--- src/rtl/pwm_fifo_pkg.sv ---
// Shared types and constants for the PWM gate-signal FIFO scheduler.
// Holds the FSM encoding, default sizing and the index-width helper.
package pwm_fifo_pkg;

    localparam int N_UNITS_DEF    = 10;
    localparam int FIFO_DEPTH_DEF = 16;

    typedef enum logic [1:0] {
        ST_IDLE  = 2'd0,
        ST_PRIME = 2'd1,
        ST_RUN   = 2'd2
    } sched_state_e;

    // Width needed to count 0..n-1, never less than one bit.
    function automatic int idx_w(input int n);
        return (n <= 1) ? 1 : $clog2(n);
    endfunction

endpackage

--- src/rtl/pwm_fifo_sched_burst_cnt.sv ---
// N_UNITS-cycle burst window with unit index.
// A start on the last window cycle chains a new burst with no gap.
module sched_burst_cnt
    import pwm_fifo_pkg::*;
#(
    parameter int N_UNITS = N_UNITS_DEF,
    parameter int IDX_W   = idx_w(N_UNITS_DEF)
) (
    input  logic             clk,
    input  logic             rst,
    input  logic             clear,
    input  logic             start,
    output logic             active,
    output logic [IDX_W-1:0] idx,
    output logic             last,
    output logic             collision
);

    localparam logic [IDX_W-1:0] LAST_IDX = IDX_W'(N_UNITS - 1);

    logic accept;

    assign last      = active & (idx == LAST_IDX);
    assign collision = start & active & ~last;
    assign accept    = start & (~active | last);

    // Window/index register: clear wins, then restart, then advance.
    always_ff @(posedge clk or posedge rst) begin
        if (rst) begin
            active <= 1'b0;
            idx    <= '0;
        end else if (clear) begin
            active <= 1'b0;
            idx    <= '0;
        end else if (accept) begin
            active <= 1'b1;
            idx    <= '0;
        end else if (last) begin
            active <= 1'b0;
            idx    <= '0;
        end else if (active) begin
            idx    <= idx + IDX_W'(1);
        end
    end

endmodule

--- src/rtl/pwm_fifo_sched.sv ---
// Sequencer for the shared PWM gate FIFO: write/read bursts per step,
// priming hold-off, read-aligned output enable and sticky error flags.
module pwm_fifo_sched
    import pwm_fifo_pkg::*;
#(
    parameter int N_UNITS    = N_UNITS_DEF,
    parameter int FIFO_DEPTH = FIFO_DEPTH_DEF,
    parameter int USEDW_W    = $clog2(FIFO_DEPTH_DEF),
    parameter int IDX_W      = idx_w(N_UNITS_DEF)
) (
    input  logic               clk,
    input  logic               rst,
    input  logic               rst_user,
    input  logic               wr_start,
    input  logic               rd_start,
    input  logic               fifo_empty,
    input  logic               fifo_full,
    input  logic [USEDW_W-1:0] fifo_usedw,
    output logic               fifo_wrreq,
    output logic               fifo_rdreq,
    output logic               fifo_sclr,
    output logic [IDX_W-1:0]   wr_idx,
    output logic               out_ena,
    output logic [IDX_W-1:0]   out_idx,
    output logic               primed,
    output logic               ovf_err,
    output logic               udf_err,
    output logic               col_err
);

    if (N_UNITS < 1 || N_UNITS >= FIFO_DEPTH) begin : g_bad_cfg
        $error("pwm_fifo_sched: N_UNITS must be 1..FIFO_DEPTH-1");
    end

    sched_state_e state_q, state_d;

    logic             wr_go, rd_go;
    logic             wr_active, wr_last, wr_col;
    logic             rd_active, rd_last, rd_col;
    logic [IDX_W-1:0] rd_idx;
    logic             wr_accept;
    logic             usedw_ok;

    // Starts are ignored during a flush; reads need a primed FIFO.
    assign wr_go  = wr_start & ~rst_user;
    assign rd_go  = rd_start & ~rst_user & primed;
    assign primed = (state_q == ST_RUN);

    assign wr_accept = wr_go & (~wr_active | wr_last);
    assign usedw_ok  = (fifo_usedw >= USEDW_W'(N_UNITS - 1));

    assign fifo_wrreq = wr_active & ~fifo_full;
    assign fifo_rdreq = rd_active & ~fifo_empty;

    sched_burst_cnt #(
        .N_UNITS (N_UNITS),
        .IDX_W   (IDX_W)
    ) u_wr_cnt (
        .clk       (clk),
        .rst       (rst),
        .clear     (rst_user),
        .start     (wr_go),
        .active    (wr_active),
        .idx       (wr_idx),
        .last      (wr_last),
        .collision (wr_col)
    );

    sched_burst_cnt #(
        .N_UNITS (N_UNITS),
        .IDX_W   (IDX_W)
    ) u_rd_cnt (
        .clk       (clk),
        .rst       (rst),
        .clear     (rst_user),
        .start     (rd_go),
        .active    (rd_active),
        .idx       (rd_idx),
        .last      (rd_last),
        .collision (rd_col)
    );

    // FSM state register.
    always_ff @(posedge clk or posedge rst) begin
        if (rst) begin
            state_q <= ST_IDLE;
        end else begin
            state_q <= state_d;
        end
    end

    // Next state: prime on the first write, run once a full step is in.
    always_comb begin
        state_d = state_q;
        unique case (state_q)
            ST_IDLE: begin
                if (wr_accept) begin
                    state_d = ST_PRIME;
                end
            end
            ST_PRIME: begin
                if (wr_last && usedw_ok) begin
                    state_d = ST_RUN;
                end
            end
            ST_RUN: begin
                state_d = ST_RUN;
            end
            default: begin
                state_d = ST_IDLE;
            end
        endcase
        if (rst_user) begin
            state_d = ST_IDLE;
        end
    end

    // FIFO q is valid one cycle after rdreq: align enable and index.
    always_ff @(posedge clk or posedge rst) begin
        if (rst) begin
            out_ena <= 1'b0;
            out_idx <= '0;
        end else begin
            out_ena <= fifo_rdreq;
            out_idx <= rd_idx;
        end
    end

    // One-cycle FIFO clear following a soft reset.
    always_ff @(posedge clk or posedge rst) begin
        if (rst) begin
            fifo_sclr <= 1'b0;
        end else begin
            fifo_sclr <= rst_user;
        end
    end

    // Sticky error flags, cleared by soft reset.
    always_ff @(posedge clk or posedge rst) begin
        if (rst) begin
            ovf_err <= 1'b0;
            udf_err <= 1'b0;
            col_err <= 1'b0;
        end else if (rst_user) begin
            ovf_err <= 1'b0;
            udf_err <= 1'b0;
            col_err <= 1'b0;
        end else begin
            if (wr_active && fifo_full) begin
                ovf_err <= 1'b1;
            end
            if (rd_active && fifo_empty) begin
                udf_err <= 1'b1;
            end
            if (wr_col || rd_col) begin
                col_err <= 1'b1;
            end
        end
    end

endmodule

--- config.mk ---
export PLATFORM = asap7
export DESIGN_NAME = pwm_fifo_sched
export DESIGN_NICKNAME = d
export VERILOG_FILES = /design/src/rtl/pwm_fifo_pkg.sv /design/src/rtl/pwm_fifo_sched_burst_cnt.sv /design/src/rtl/pwm_fifo_sched.sv
export SDC_FILE = /design/constraint.sdc
export NUM_CORES = 1
export LEC_CHECK = 0
export BUFFER_PORTS_ARGS = -buffer_cell BUFx2_ASAP7_75t_R
export CAP_MARGIN = 20
export CORE_ASPECT_RATIO = 1.2
export CORE_MARGIN = 1
export CORE_UTILIZATION = 35
export CORNER = WC
export DETAILED_ROUTE_END_ITERATION = 10
export HOLD_SLACK_MARGIN = 3.0
export PLACE_DENSITY = 0.59
export RECOVER_POWER = 100
export SLEW_MARGIN = 20
export SYNTH_ARGS = -nofsm -noshare
export SYNTH_HDL_FRONTEND = slang
export SYNTH_HIERARCHICAL = 1
export SYNTH_MINIMUM_KEEP_SIZE = 0
export SYNTH_SLANG_ARGS = --single-unit
--- constraint.sdc ---
# times in ps, capacitances in fF
create_clock -name clk -period 1045 [get_ports clk]
set_clock_uncertainty 10 [all_clocks]
set_input_delay 52.25 -clock clk [delete_from_list [all_inputs] [get_ports clk]]
set_output_delay 52.25 -clock clk [all_outputs]
set_load 2 [all_outputs]
* After elaboration in Yosys (flattened, before gate mapping)
Cells that the tools add are included.
** Cells by class
- Order comparisons :: 1
- Bitwise operators :: 22
- Eq/ne operators :: 6
- Reductions and logical operators :: 13
- Muxes and demuxes :: 24
- Add/sub/neg operators :: 2
** Operators by type and width (count)
- 4-bit two-way mux :: 8
- 1-bit bitwise AND :: 13
- 1-bit two-way mux :: 12
- 4-bit by 1-bit adder with 4-bit output (second input constant) :: 2
- 4-bit equality test (second input constant) :: 2
- 4-bit nonzero test :: 2
- 1-bit NOT :: 7
- 2-bit two-way mux :: 3
- 2-bit case mux with 3 select lines :: 1
- 2-bit nonzero test :: 3
- 3-bit nonzero test :: 2
- 4-bit greater-or-equal comparator (second input constant) :: 1
- 1-bit logical AND :: 3
- 3-bit by 2-bit != test with 1-bit output (second input constant) :: 1
- 3-bit != test (second input constant) :: 1
- 2-bit by 1-bit equality test with 1-bit output (second input constant) :: 1
- 2-bit equality test (second input constant) :: 1
- 2-bit zero test :: 1
- 1-bit bitwise OR :: 2
- 2-bit AND reduction :: 1
- 1-bit logical OR :: 1
** Word-level totals
- Output and inout port bits :: 16
- Register bits :: 21
- Input bits :: 11
- Logic and storage cells :: 79

* Depth between registers and ports, before layout
Gate-level depths: netlist of the first run.
- Depth after elaboration :: 8
- Mapped depth :: 7
- Gate-level depth less buffers :: 7

* Hierarchy
The synthesis of the first run kept the hierarchy.
** By module, submodules not included
- sched_burst_cnt :: cells each 37, seq. area each 1.895 µm², instances 2, area each 4.972 µm²
- pwm_fifo_sched :: cells each 44, seq. area each 4.170 µm², instances 1, area each 6.663 µm²

* Worst setup path after synthesis of the first run
OpenSTA, ideal clock, no wires.
- Path kind :: reg2reg
- Start point :: reg u_wr_cnt.idx[0]
- End point :: reg state_q[1]
- Period minus slack after synthesis :: 378.4 ps
- Library setup time :: 34.2 ps
- Arrival :: 334.1 ps
- Slack :: 666.6 ps
- Cell stages (with the launch flop) :: 6
- Path through :: DFFASRHQNx1 INVx4 AND4x2 AND2x4 AND5x1 OA21x2
** On the way
- Cells in the longest elaborated chain, start to end :: 6
- Elaborated cells on any way between the ends :: 8
- Those cells by class :: eq/ne: 3; bitwise: 3; reduce/logical: 2
** Ends and longest elaborated chain
- from (decl) :: RTL line pwm_fifo_sched_burst_cnt.sv:14 : output logic [IDX_W-1:0] idx,
- from (signal assigned) :: RTL line pwm_fifo_sched_burst_cnt.sv:42 : idx <= idx + IDX_W'(1);
- 4-bit equality test (*) :: RTL line pwm_fifo_sched_burst_cnt.sv:23 : assign last = active & (idx == LAST_IDX);
- 1-bit bitwise AND (*) :: RTL line pwm_fifo_sched_burst_cnt.sv:23
- named net wr_last :: RTL line pwm_fifo_sched.sv:38 : logic wr_active, wr_last, wr_col;
- 1-bit bitwise OR :: RTL line pwm_fifo_sched.sv:49 : assign wr_accept = wr_go & (~wr_active | wr_last);
- 1-bit bitwise AND :: RTL line pwm_fifo_sched.sv:49
- 3-bit by 2-bit != test with 1-bit output (no source line)
- 2-bit AND reduction (no source line) (*)
- to (signal assigned) :: RTL line pwm_fifo_sched.sv:88 : state_q <= state_d;
- to (decl) :: RTL line pwm_fifo_sched.sv:35 : sched_state_e state_q, state_d;
The timed path passes the listed nets; every way through them passes the cells marked *.
A chain may end at the register's enable or synchronous reset.

* Worst setup path in the final report of the first run
- Start point :: reg u_wr_cnt.active
- End point :: out fifo_wrreq
** On the way
- Cells in the longest elaborated chain, start to end :: 1
** Ends and longest elaborated chain
- from (decl) :: RTL line pwm_fifo_sched_burst_cnt.sv:13 : output logic active,
- from (signal assigned) :: RTL line pwm_fifo_sched_burst_cnt.sv:30 : active <= 1'b0;
- from (signal assigned) :: RTL line pwm_fifo_sched_burst_cnt.sv:33 : active <= 1'b0;
- from (signal assigned) :: RTL line pwm_fifo_sched_burst_cnt.sv:36 : active <= 1'b1;
- 1-bit bitwise AND :: RTL line pwm_fifo_sched.sv:52 : assign fifo_wrreq = wr_active & ~fifo_full;
- to (decl) :: RTL line pwm_fifo_sched.sv:19 : output logic fifo_wrreq,
Every way passes these cells.

==> flow_summary_export.csv, run 1 <==
group,metric,value,unit
clock_network,ctsRootBufferMaster,"BUFx2",
pwr,totalPowerFinal,0.0268,mW
layout,stdcell_count,224,
clock_network,clockBufferDepth,2,
layout,design_area,21.4,um2
critical_path,crit_start,"u_wr_cnt/active",
floorplanning,io_pins,27,
layout,fin_nets,182,
floorplanning,rows,27,
placed_design,io_buffer_count,26,
timing,holdWs,13.6,ps
timing,setup_tns,0,ps
synthesis,synth_ff_type,"DFFASRHQNx1",
route,drc,0,
placed_design,place.gp.congestion,0.488,
timing,finalMaxSlewViolations,0,
critical_path,critPathCapture,"fifo_wrreq",
synthesis,syn_area,16.6,um2
synthesis,synth_cell_types,23,
pwr,p_int,0.0182,mW
critical_path,crit_cells,4,
pwr,comb_power_share,15.9,%
critical_path,crit_chain,"INVx1, INVx1, NOR2x1, BUFx2",
grt,m2_usage,9.38,%
synthesis,synth_area_leaders,"DFFASRHQNx1 (48%), INVx1 (6.6%), OR3x1 (6.3%)",
job,maxCapViolCount,0,
placed_design,hpwl,232,um
layout,antenna_cells,0,
placed_design,placed_area,20.6,um2
route,wirelength,279,um
route,viasPerCell,5.00,
critical_path,critPathMaxFanout,7,
synthesis,yosys_register_bits,21,
clock_network,htreeDepth,1,
route,first_pass_iters,2,
critical_path,rr_worst_depth,5,
critical_path,cp_num_buf_inv,3,
pwr,p_leak,232,nW
grt,grt_pass1_wl,462,um
grt,grt_pass1_vias,1082,
timing,tightestPinTransition,141,ps
route,drt-initial-drc-count,39,
synthesis,syn_inst,118,
timing,fmax,2420,MHz
critical_path,cp.required,983,ps
clock_network,numCtsBuffers,3,
timing,rsz0062_at_grt,"false",
grt,grt_usage,4.70,%
critical_path,end_kind,"output pin",
grt,m4_usage,2.02,%
timing,setup_slack,632,ps
grt,overflow,0,
pwr,p_switching,0.00841,mW
critical_path,arrival,350,ps
min_path,hold_class,"in -> reg",
synthesis,syn_avg_cell_area,0.141,um2
critical_path,max_stage_delay,135,ps
clock_network,cts_resized,0,
placed_design,place_inst,214,
route,avgRoutedWirePerCell,1.25,um
grt,m3_usage,9.37,%
floorplanning,die_y,9.55,um
layout,drive_gt1_share,38.2,%
clock_network,post-cts-setup-buffer-count,0,
outcome,status,"finished, final reports clean",
critical_path,cp-start-kind,"flip-flop",
route,vias,1119,
floorplanning,die-width,8.29,um
pwr,clockPowerShare,41.4,%
placed_design,dpl_worst_slack,647,ps
floorplanning,core,45.3,um2
grt,top_usage_layer,"M2",
synthesis,yosysWarnings,34,
timing,finalCriticalPeriod,413,ps
critical_path,crit_family,"flip-flops",
layout,multi_input_area,6.65,um2
layout,area_growth,28.7,%
pwr,peakVddDrop,0.000353,V
grt,grt_max_degree,13,
critical_path,slowest_stage,"DFFASRHQNx1",
pwr,seqPwrFrac,42.7,%
layout,nFillCells,261,
synthesis,synthArstFlopShare,100,%
layout,regArea,7.96,um2
min_path,min_from,"rst_user",
pwr,powerDensity,1250,nW/um2
timing,hold_viol,0,
clock_network,clk_pin_slew_worst_paths,54,ps
clock_network,cts_tree,"built",
critical_path,r2r_slack,637,ps
floorplanning,initial_core_util,36.7,%
pwr,p_sw_share,31.4,%
synthesis,yosysTopAreaCell,"DFFASRHQNx1",
timing,period_share,39.5,%
clock_network,cts.sinks,21,
layout,final_util,47.2,%
critical_path,rr_startpoint,"u_wr_cnt/idx[0]",
synthesis,synth_top_area_share,47.9,%
route,ant_nets,0,
timing,setup_viol,0,
timing,relSlewSlack,56.0,%
floorplanning,die_area,79.1,um2
critical_path,crit_top_cell,"INVx1",
clock_network,clock_latency,70,ps
critical_path,crit_type,"reg -> out",
synthesis,yosysSeqAreaShare,47.9,%
critical_path,regToRegEndpoint,"state_q[1]",
-- final cells by class --
cell class,instances,share of cell area (%)
clock buffers,4,1.98
inverters,32,7.09
multi-input cells,60,31.1
flip-flops and latches,21,37.2
well taps,54,7.37
tie cells,21,4.30
repair buffers,32,10.9
-- how the worst min path moves through the flow --
stage               cells past startpoint               to  slack [ps]
global route                            2        fifo_sclr          10
detailed placement                      2  u_wr_cnt/idx[1]          66
floorplan                               0        fifo_sclr          23
finish                                  2        fifo_sclr          14
CTS                                     3  u_rd_cnt/idx[1]           4
global placement                        2  u_wr_cnt/active          68
-- worst register-to-register path: stages, from the launching register on --
cell and delay [ps]:
DFFASRHQNx1 135, INVx4 23, AND4x1 62, AND2x2 58, AND5x1 67, OA21x2 33
-- routing by layer --
metal  wire length, um  vias up
M1                   -      442
M2                  98      590
M3                 135       68
M4                  26       19
M5                  18        0
M6                   0        0
M7                   0        -
-- cells in the final DEF, fill, tap and decap left out, types with 3 or more instances in the layout --
master / count
INVx1: 28
BUFx2: 35
TIEHIx1: 21
NOR2x1: 3
AO21x1: 6
AOI211x1: 3
DFFASRHQNx1: 21
OR3x1: 12
OA21x2: 7
AND3x1: 3
AND2x2: 10
-- cell families after synthesis --
kind of cell           synth area share (%)
other                                 0.790
buffers and inverters                  10.8
flip-flops                             47.9
XOR/XNOR                               4.04
AO/OA/AOI/OAI                          12.7
AND/OR/NAND/NOR                        23.7
-- registers in the layout, summed over array words and instances (netlist names) --
register,flops
fifo_sclr,1
u_rd_cnt/active,1
state_q,2
out_idx,4
ovf_err,1
out_ena,1
u_wr_cnt/idx,4
u_wr_cnt/active,1
udf_err,1
col_err,1
u_rd_cnt/idx,4
-- synthesized netlist by cell type, drive strengths merged, types with 3 or more instances --
cell and number:
AND3 3, OR3 12, AND4 3, DFFASRHQN 21, AND2 11, AOI211 3
OA21 7, TIEHI 3, INV 32, NOR2 4, AO21 6, XNOR2 4
-- repair_timing --
action	4_1_cts	5_1_grt
endpoints found under the setup margin	0	0
endpoints found under the hold margin	26	5
hold buffers	5	1
-- power by group through the flow --
stage               combinational, mW  clock, mW  sequential, mW
finish                        0.00427     0.0111          0.0114
CTS                           0.00427     0.0114          0.0115
global route                  0.00455     0.0118          0.0115
global placement              0.00400          0          0.0118
detailed placement            0.00401          0          0.0118
floorplan                     0.00293          0          0.0117
Note: power is estimated with default switching activity, not from simulation.
==> inputs of run 2 (changes only) <==
--- a/config.mk
+++ b/config.mk
@@ -5,6 +5,7 @@
 export SDC_FILE = /design/constraint.sdc
 export NUM_CORES = 1
 export LEC_CHECK = 0
+export ABC_AREA = 1
 export BUFFER_PORTS_ARGS = -buffer_cell BUFx2_ASAP7_75t_R
 export CAP_MARGIN = 20
 export CORE_ASPECT_RATIO = 1.2
@@ -13,7 +14,7 @@
 export CORNER = WC
 export DETAILED_ROUTE_END_ITERATION = 10
 export HOLD_SLACK_MARGIN = 3.0
-export PLACE_DENSITY = 0.59
+export PLACE_DENSITY = 0.6
 export RECOVER_POWER = 100
 export SLEW_MARGIN = 20
 export SYNTH_ARGS = -nofsm -noshare
==> constraint.sdc (replaced) <==
# times in ps, capacitances in fF
create_clock -name clk -period 350 [get_ports clk]
set_clock_uncertainty 10 [all_clocks]
set_input_delay 17.5 -clock clk [delete_from_list [all_inputs] [get_ports clk]]
set_output_delay 17.5 -clock clk [all_outputs]
set_load 2 [all_outputs]
==> run 2 against run 1 <==
  * The run now ends with setup timing unresolved
  * First-iteration DRC count down 77%
  * Combinational power grew to 20 times the previous value
  * Core utilization grew 2.1 points
  * Largest cell class is now multi-input combinational cells
==> flow_summary_export.csv, run 2 <==
group,metric,value,unit
outcome,status,"finished with violations",
outcome,violations,"setup timing",
route,viasPerCell,4.64,
route,wl_m2,116,um
critical_path,r2r_slack,-2,ps
floorplanning,io_pins,27,
pwr,p_sw_share,43.1,%
clock_network,htreeDepth,1,
critical_path,cp.required,381,ps
synthesis,yosysWarnings,34,
critical_path,crit_family,"flip-flops",
pwr,p_leak,299,nW
layout,nFillCells,314,
clock_network,clock_latency,70,ps
clock_network,cts.sinks,21,
clock_network,clk_pin_slew_worst_paths,58,ps
timing,setup_viol,3,
layout,stdcell_count,294,
clock_network,ctsRootBufferMaster,"BUFx2",
placed_design,dpl_worst_slack,7.15,ps
timing,finalCriticalPeriod,352,ps
pwr,seqPwrFrac,35.0,%
critical_path,regToRegEndpoint,"u_rd_cnt/idx[2]",
min_path,hold_depth,4,
floorplanning,die_y,10.2,um
pwr,clockPowerShare,15.3,%
layout,area_growth,38.0,%
route,drt-initial-drc-count,9,
route,top_layer,"M5",
floorplanning,initial_core_util,35.8,%
pwr,p_switching,0.0734,mW
critical_path,slowest_stage,"DFFASRHQNx1",
pwr,totalPowerFinal,0.170,mW
floorplanning,die_area,89.9,um2
critical_path,crit_chain,"INVx4, NOR2x2, AND3x2, AOI21x1, INVx1, AOI21x1, NAND2x1, OAI21x1",
layout,final_util,49.4,%
layout,antenna_cells,0,
min_path,min_from,"fifo_empty",
synthesis,syn_area,19.6,um2
grt,grt_pass1_vias,1388,
pwr,comb_power_share,49.7,%
grt,grt_usage,4.99,%
placed_design,place.gp.congestion,0.510,
critical_path,crit_type,"reg -> reg",
timing,setup_slack,-1.54,ps
clock_network,clockBufferDepth,2,
route,first_pass_iters,2,
route,vias,1364,
timing,tightestPinTransition,153,ps
timing,fmax,2840,MHz
timing,period_share,100,%
placed_design,hpwl,267,um
grt,overflow,0,
layout,final_common_cell,"BUFx2",
synthesis,syn_avg_cell_area,0.131,um2
critical_path,cp_num_buf_inv,2,
pwr,powerDensity,6310,nW/um2
layout,layout_common_cells,"BUFx2 (67), INVx1 (26), DFFASRHQNx1 (21), TIEHIx1 (21), NAND2x1 (18)",
route,drc,0,
critical_path,rr_worst_depth,8,
min_path,hold_class,"in -> reg",
timing,rsz0062_at_grt,"true",
floorplanning,die-width,8.82,um
timing,relSlewSlack,52.1,%
floorplanning,rows,30,
route,avgRoutedWirePerCell,1.14,um
clock_network,cts_tree,"built",
pwr,peakVddDrop,0.00142,V
pwr,p_int,0.0966,mW
min_path,whs_endpoint,"udf_err",
route,route.m3.wl,183,um
layout,top_regs,"out_idx: 4 flops, u_rd_cnt/idx: 4 flops, u_wr_cnt/idx: 4 flops",
critical_path,rr_startpoint,"state_q[0]",
floorplanning,core,54.7,um2
route,ant_nets,0,
critical_path,cp-start-kind,"flip-flop",
timing,finalMaxSlewViolations,0,
grt,grt_max_degree,12,
critical_path,arrival,382,ps
timing,hold_viol,0,
layout,design_area,27.0,um2
critical_path,max_stage_delay,120,ps
clock_network,numCtsBuffers,3,
job,maxCapViolCount,0,
route,wirelength,336,um
critical_path,critPathMaxFanout,5,
layout,drive_gt1_share,44.9,%
placed_design,placed_area,25.3,um2
synthesis,syn_inst,149,
critical_path,crit_top_cell,"AOI21x1",
layout,fin_nets,246,
route,m4_wirelength,21,um
critical_path,end_kind,"flip-flop",
placed_design,place_inst,269,
grt,grt_pass1_wl,567,um
placed_design,io_buffer_count,26,
## run 2: area by class of cell
cell class | instances | area [um2] | share of cell area (%)
flip-flops and latches | 21 | 7.96 | 29.5
tie cells | 21 | 0.919 | 3.40
repair buffers | 63 | 4.59 | 17.0
well taps | 60 | 1.75 | 6.48
inverters | 40 | 2.17 | 8.05
clock buffers | 4 | 0.292 | 1.08
multi-input cells | 85 | 9.30 | 34.5
## run 2: timing repair
action,in CTS,in global routing
hold buffers,16,0
resized for setup,0,2
pin swaps,0,2
endpoints found under the hold margin,29,0
setup endpoints to repair,2,6
setup buffers,0,5
## run 2: how the worst max path moves through the flow
stage | start | to | cells after the start
after floorplan | state_q[0] | u_rd_cnt/idx[2] | 7
after global placement | u_wr_cnt/idx[0] | state_q[1] | 8
after detailed placement | state_q[0] | u_rd_cnt/idx[2] | 7
after CTS | state_q[0] | u_rd_cnt/idx[2] | 7
after global routing | state_q[0] | u_rd_cnt/idx[2] | 7
final | state_q[0] | u_rd_cnt/idx[2] | 8
## run 2: layer usage
layer,GRT usage [%],vias up
M3,11.4,44
M7,0,-
M1,-,585
M6,0,0
M2,9.06,718
M5,1.91,0
M4,1.76,17
## run 2: through the flow
step                TNS [ps]  hold WS, ps
finish                 -2.82         8.96
global route           -74.2         3.83
CTS                    -3.99         7.44
detailed placement         0         30.7
global placement           0         30.3
floorplan              -67.0        -11.4
## run 2: worst reg2reg max path, stage delays in order (launching register included)
cell         delay [ps]
DFFASRHQNx1         120
INVx4                21
NOR2x2               16
AND3x2               37
AOI21x1              20
INVx1                20
AOI21x1              36
NAND2x1              22
OAI21x1              20
## run 2: power groups by stage
stage	Clock, mW	Sequential, mW	Combinational [mW]
2_1_floorplan	0	0.0658	0.0554
4_1_cts	0.0266	0.0600	0.0873
5_1_grt	0.0280	0.0602	0.0898
3_3_place_gp	0	0.0611	0.0846
6_report	0.0260	0.0596	0.0848
3_5_place_dp	0	0.0613	0.0848
==> inputs of run 3 (changes only) <==
--- a/config.mk
+++ b/config.mk
@@ -5,7 +5,6 @@
 export SDC_FILE = /design/constraint.sdc
 export NUM_CORES = 1
 export LEC_CHECK = 0
-export ABC_AREA = 1
 export BUFFER_PORTS_ARGS = -buffer_cell BUFx2_ASAP7_75t_R
 export CAP_MARGIN = 20
 export CORE_ASPECT_RATIO = 1.2
@@ -14,7 +13,7 @@
 export CORNER = WC
 export DETAILED_ROUTE_END_ITERATION = 10
 export HOLD_SLACK_MARGIN = 3.0
-export PLACE_DENSITY = 0.6
+export PLACE_DENSITY = 0.59
 export RECOVER_POWER = 100
 export SLEW_MARGIN = 20
 export SYNTH_ARGS = -nofsm -noshare
==> constraint.sdc (replaced) <==
# times in ps, capacitances in fF
create_clock -name clk -period 420 [get_ports clk]
set_clock_uncertainty 10 [all_clocks]
set_input_delay 21 -clock clk [delete_from_list [all_inputs] [get_ports clk]]
set_output_delay 21 -clock clk [all_outputs]
set_load 2 [all_outputs]
==> run 3 against run 2 <==
  * The run now ends clean
  * First-iteration DRC count grew to 3.2 times the previous value
  * Largest power group is now registers
  * Largest cell class is now registers
  * Die area is 12% lower
  * Via count is 17% lower
  * Worst hold slack better by 1.9 ps
  * Global-route usage hardly changed
  * Critical path depth is 1 lower
==> flow_summary_export.csv, run 3 (synthesis results as in run 1) <==
group,metric,value,unit
clock_network,clk_pin_slew_worst_paths,52,ps
layout,area_growth,32.2,%
placed_design,place.gp.congestion,0.525,
clock_network,post-cts-setup-buffer-count,0,
critical_path,cp-start-kind,"flip-flop",
route,drt-initial-drc-count,29,
critical_path,crit_type,"reg -> reg",
floorplanning,rows,27,
clock_network,clockBufferDepth,2,
route,m4_wirelength,20,um
timing,finalCriticalPeriod,387,ps
grt,grt_usage,4.98,%
placed_design,hpwl,252,um
grt,grt_pass1_wl,487,um
timing,period_share,92.1,%
timing,hold_viol,0,
route,wirelength,296,um
pwr,p_int,0.0402,mW
pwr,p_switching,0.0204,mW
timing,relSlewSlack,55.0,%
layout,layout_common_cells,"BUFx2 (46), INVx1 (28), DFFASRHQNx1 (21), TIEHIx1 (21), OR3x1 (12)",
layout,design_area,22.0,um2
route,first_pass_iters,3,
route,wl_m2,100,um
layout,drive_gt1_share,41.1,%
clock_network,cts.sinks,21,
layout,top_regs,"out_idx: 4 flops, u_rd_cnt/idx: 4 flops, u_wr_cnt/idx: 4 flops",
clock_network,ctsRootBufferMaster,"BUFx2",
route,ant_nets,0,
clock_network,clock_latency,68,ps
floorplanning,die-width,8.29,um
min_path,hold_depth,3,
critical_path,cp.required,453,ps
clock_network,htreeDepth,1,
layout,final_common_cell,"BUFx2",
min_path,whs_endpoint,"fifo_sclr",
critical_path,rr_worst_depth,7,
timing,setup_viol,0,
route,viasPerCell,4.86,
pwr,seqPwrFrac,46.0,%
pwr,p_sw_share,33.6,%
pwr,peakVddDrop,0.00101,V
outcome,status,"finished, final reports clean",
critical_path,regToRegEndpoint,"u_rd_cnt/idx[3]",
layout,fin_nets,192,
timing,setup_slack,33.3,ps
grt,grt_max_degree,12,
critical_path,r2r_slack,33,ps
floorplanning,initial_core_util,36.7,%
min_path,hold_class,"in -> reg",
pwr,comb_power_share,19.9,%
route,route.m3.wl,159,um
layout,antenna_cells,0,
placed_design,io_buffer_count,26,
pwr,powerDensity,2770,nW/um2
floorplanning,die_y,9.55,um
route,avgRoutedWirePerCell,1.26,um
placed_design,placed_area,20.9,um2
pwr,clockPowerShare,34.2,%
grt,grt_pass1_vias,1186,
grt,overflow,0,
route,drc,0,
critical_path,critPathMaxFanout,6,
timing,rsz0062_at_grt,"false",
clock_network,cts_tree,"built",
pwr,totalPowerFinal,0.0608,mW
clock_network,numCtsBuffers,3,
critical_path,rr_startpoint,"state_q[0]",
critical_path,end_kind,"flip-flop",
timing,fmax,2590,MHz
placed_design,dpl_worst_slack,44.7,ps
timing,finalMaxSlewViolations,0,
timing,setup_tns,0,ps
route,vias,1138,
timing,tightestPinTransition,144,ps
job,maxCapViolCount,0,
critical_path,arrival,419,ps
min_path,min_from,"rst_user",
pwr,p_leak,238,nW
floorplanning,io_pins,27,
floorplanning,core,45.3,um2
floorplanning,die_area,79.1,um2
run 3: cell types whose count changed in the layout (fill, tap and decap cells not counted), sizes merged, moves of 3 or more:
| cell | before | now |
|---|---|---|
| XNOR2 | 0 | 4 |
| BUF | 67 | 46 |
| INV | 40 | 32 |
| OR3 | 1 | 12 |
| NOR3 | 5 | 2 |
| NOR2 | 18 | 4 |
| AOI21 | 9 | 2 |
| AND4 | 0 | 3 |
| OA21 | 2 | 7 |
| OAI21 | 7 | 1 |
| AND2 | 8 | 11 |
| NAND2 | 24 | 1 |
| AOI211 | 0 | 3 |
run 3: final cells by class:
type / count / area (um2)
clock buffer: 4 / 0.292
multi-input combinational: 60 / 6.63
tie: 21 / 0.919
tap: 54 / 1.57
inverter: 32 / 1.52
fill: 262 / 23.3
sequential: 21 / 7.96
timing repair buffer: 42 / 3.06
run 3: metal layers:
metal	up-vias	GRT usage, %	share of wire [%]
M7	-	0	0
M6	0	0	0
M5	0	2.28	5.4
M4	16	2.13	6.8
M3	44	11.2	54
M2	616	8.59	34
M1	462	-	-
run 3: how the worst max path moves through the flow:
stage,from,slack [ps],cells after the start,end
floorplan,u_wr_cnt/idx[0],42,5,state_q[1]
global placement,state_q[0],46,7,u_rd_cnt/idx[3]
detailed placement,state_q[0],45,7,u_rd_cnt/idx[3]
CTS,state_q[0],36,7,u_rd_cnt/idx[3]
global route,state_q[0],14,7,u_rd_cnt/idx[3]
finish,state_q[0],33,7,u_rd_cnt/idx[3]
run 3: worst max-delay path: stages (launching register included):
cell and delay (ps):
DFFASRHQNx1 102, INVx1 35, NOR2x2 22, AND3x1 61, INVx1 25, AO21x1 41
XNOR2x1 41, NOR3x2 22
run 3: power groups by stage:
| stage | Clock (mW) | Combinational [mW] | Sequential (mW) |
|---|---|---|---|
| CTS | 0.0212 | 0.0122 | 0.0281 |
| floorplan | 0 | 0.00707 | 0.0291 |
| global placement | 0 | 0.0106 | 0.0290 |
| finish | 0.0208 | 0.0121 | 0.0280 |
| global route | 0.0229 | 0.0129 | 0.0280 |
| detailed placement | 0 | 0.0107 | 0.0290 |
run 3: stage by stage:
step / util, % / instances / hold slack, ps
CTS: 48.8 / 234 / 8.77
global placement: 46.2 / 218 / 34.2
global route: 48.5 / 234 / 6.94
detailed placement: 46.2 / 218 / 35.1
floorplan: - / 136 / -7.86
finish: 48.5 / 234 / 10.9
run 3: repair_timing:
action                                 CTS  global route
endpoints found under the hold margin   32             0
resized for setup                        0             0
hold buffers                            12             0
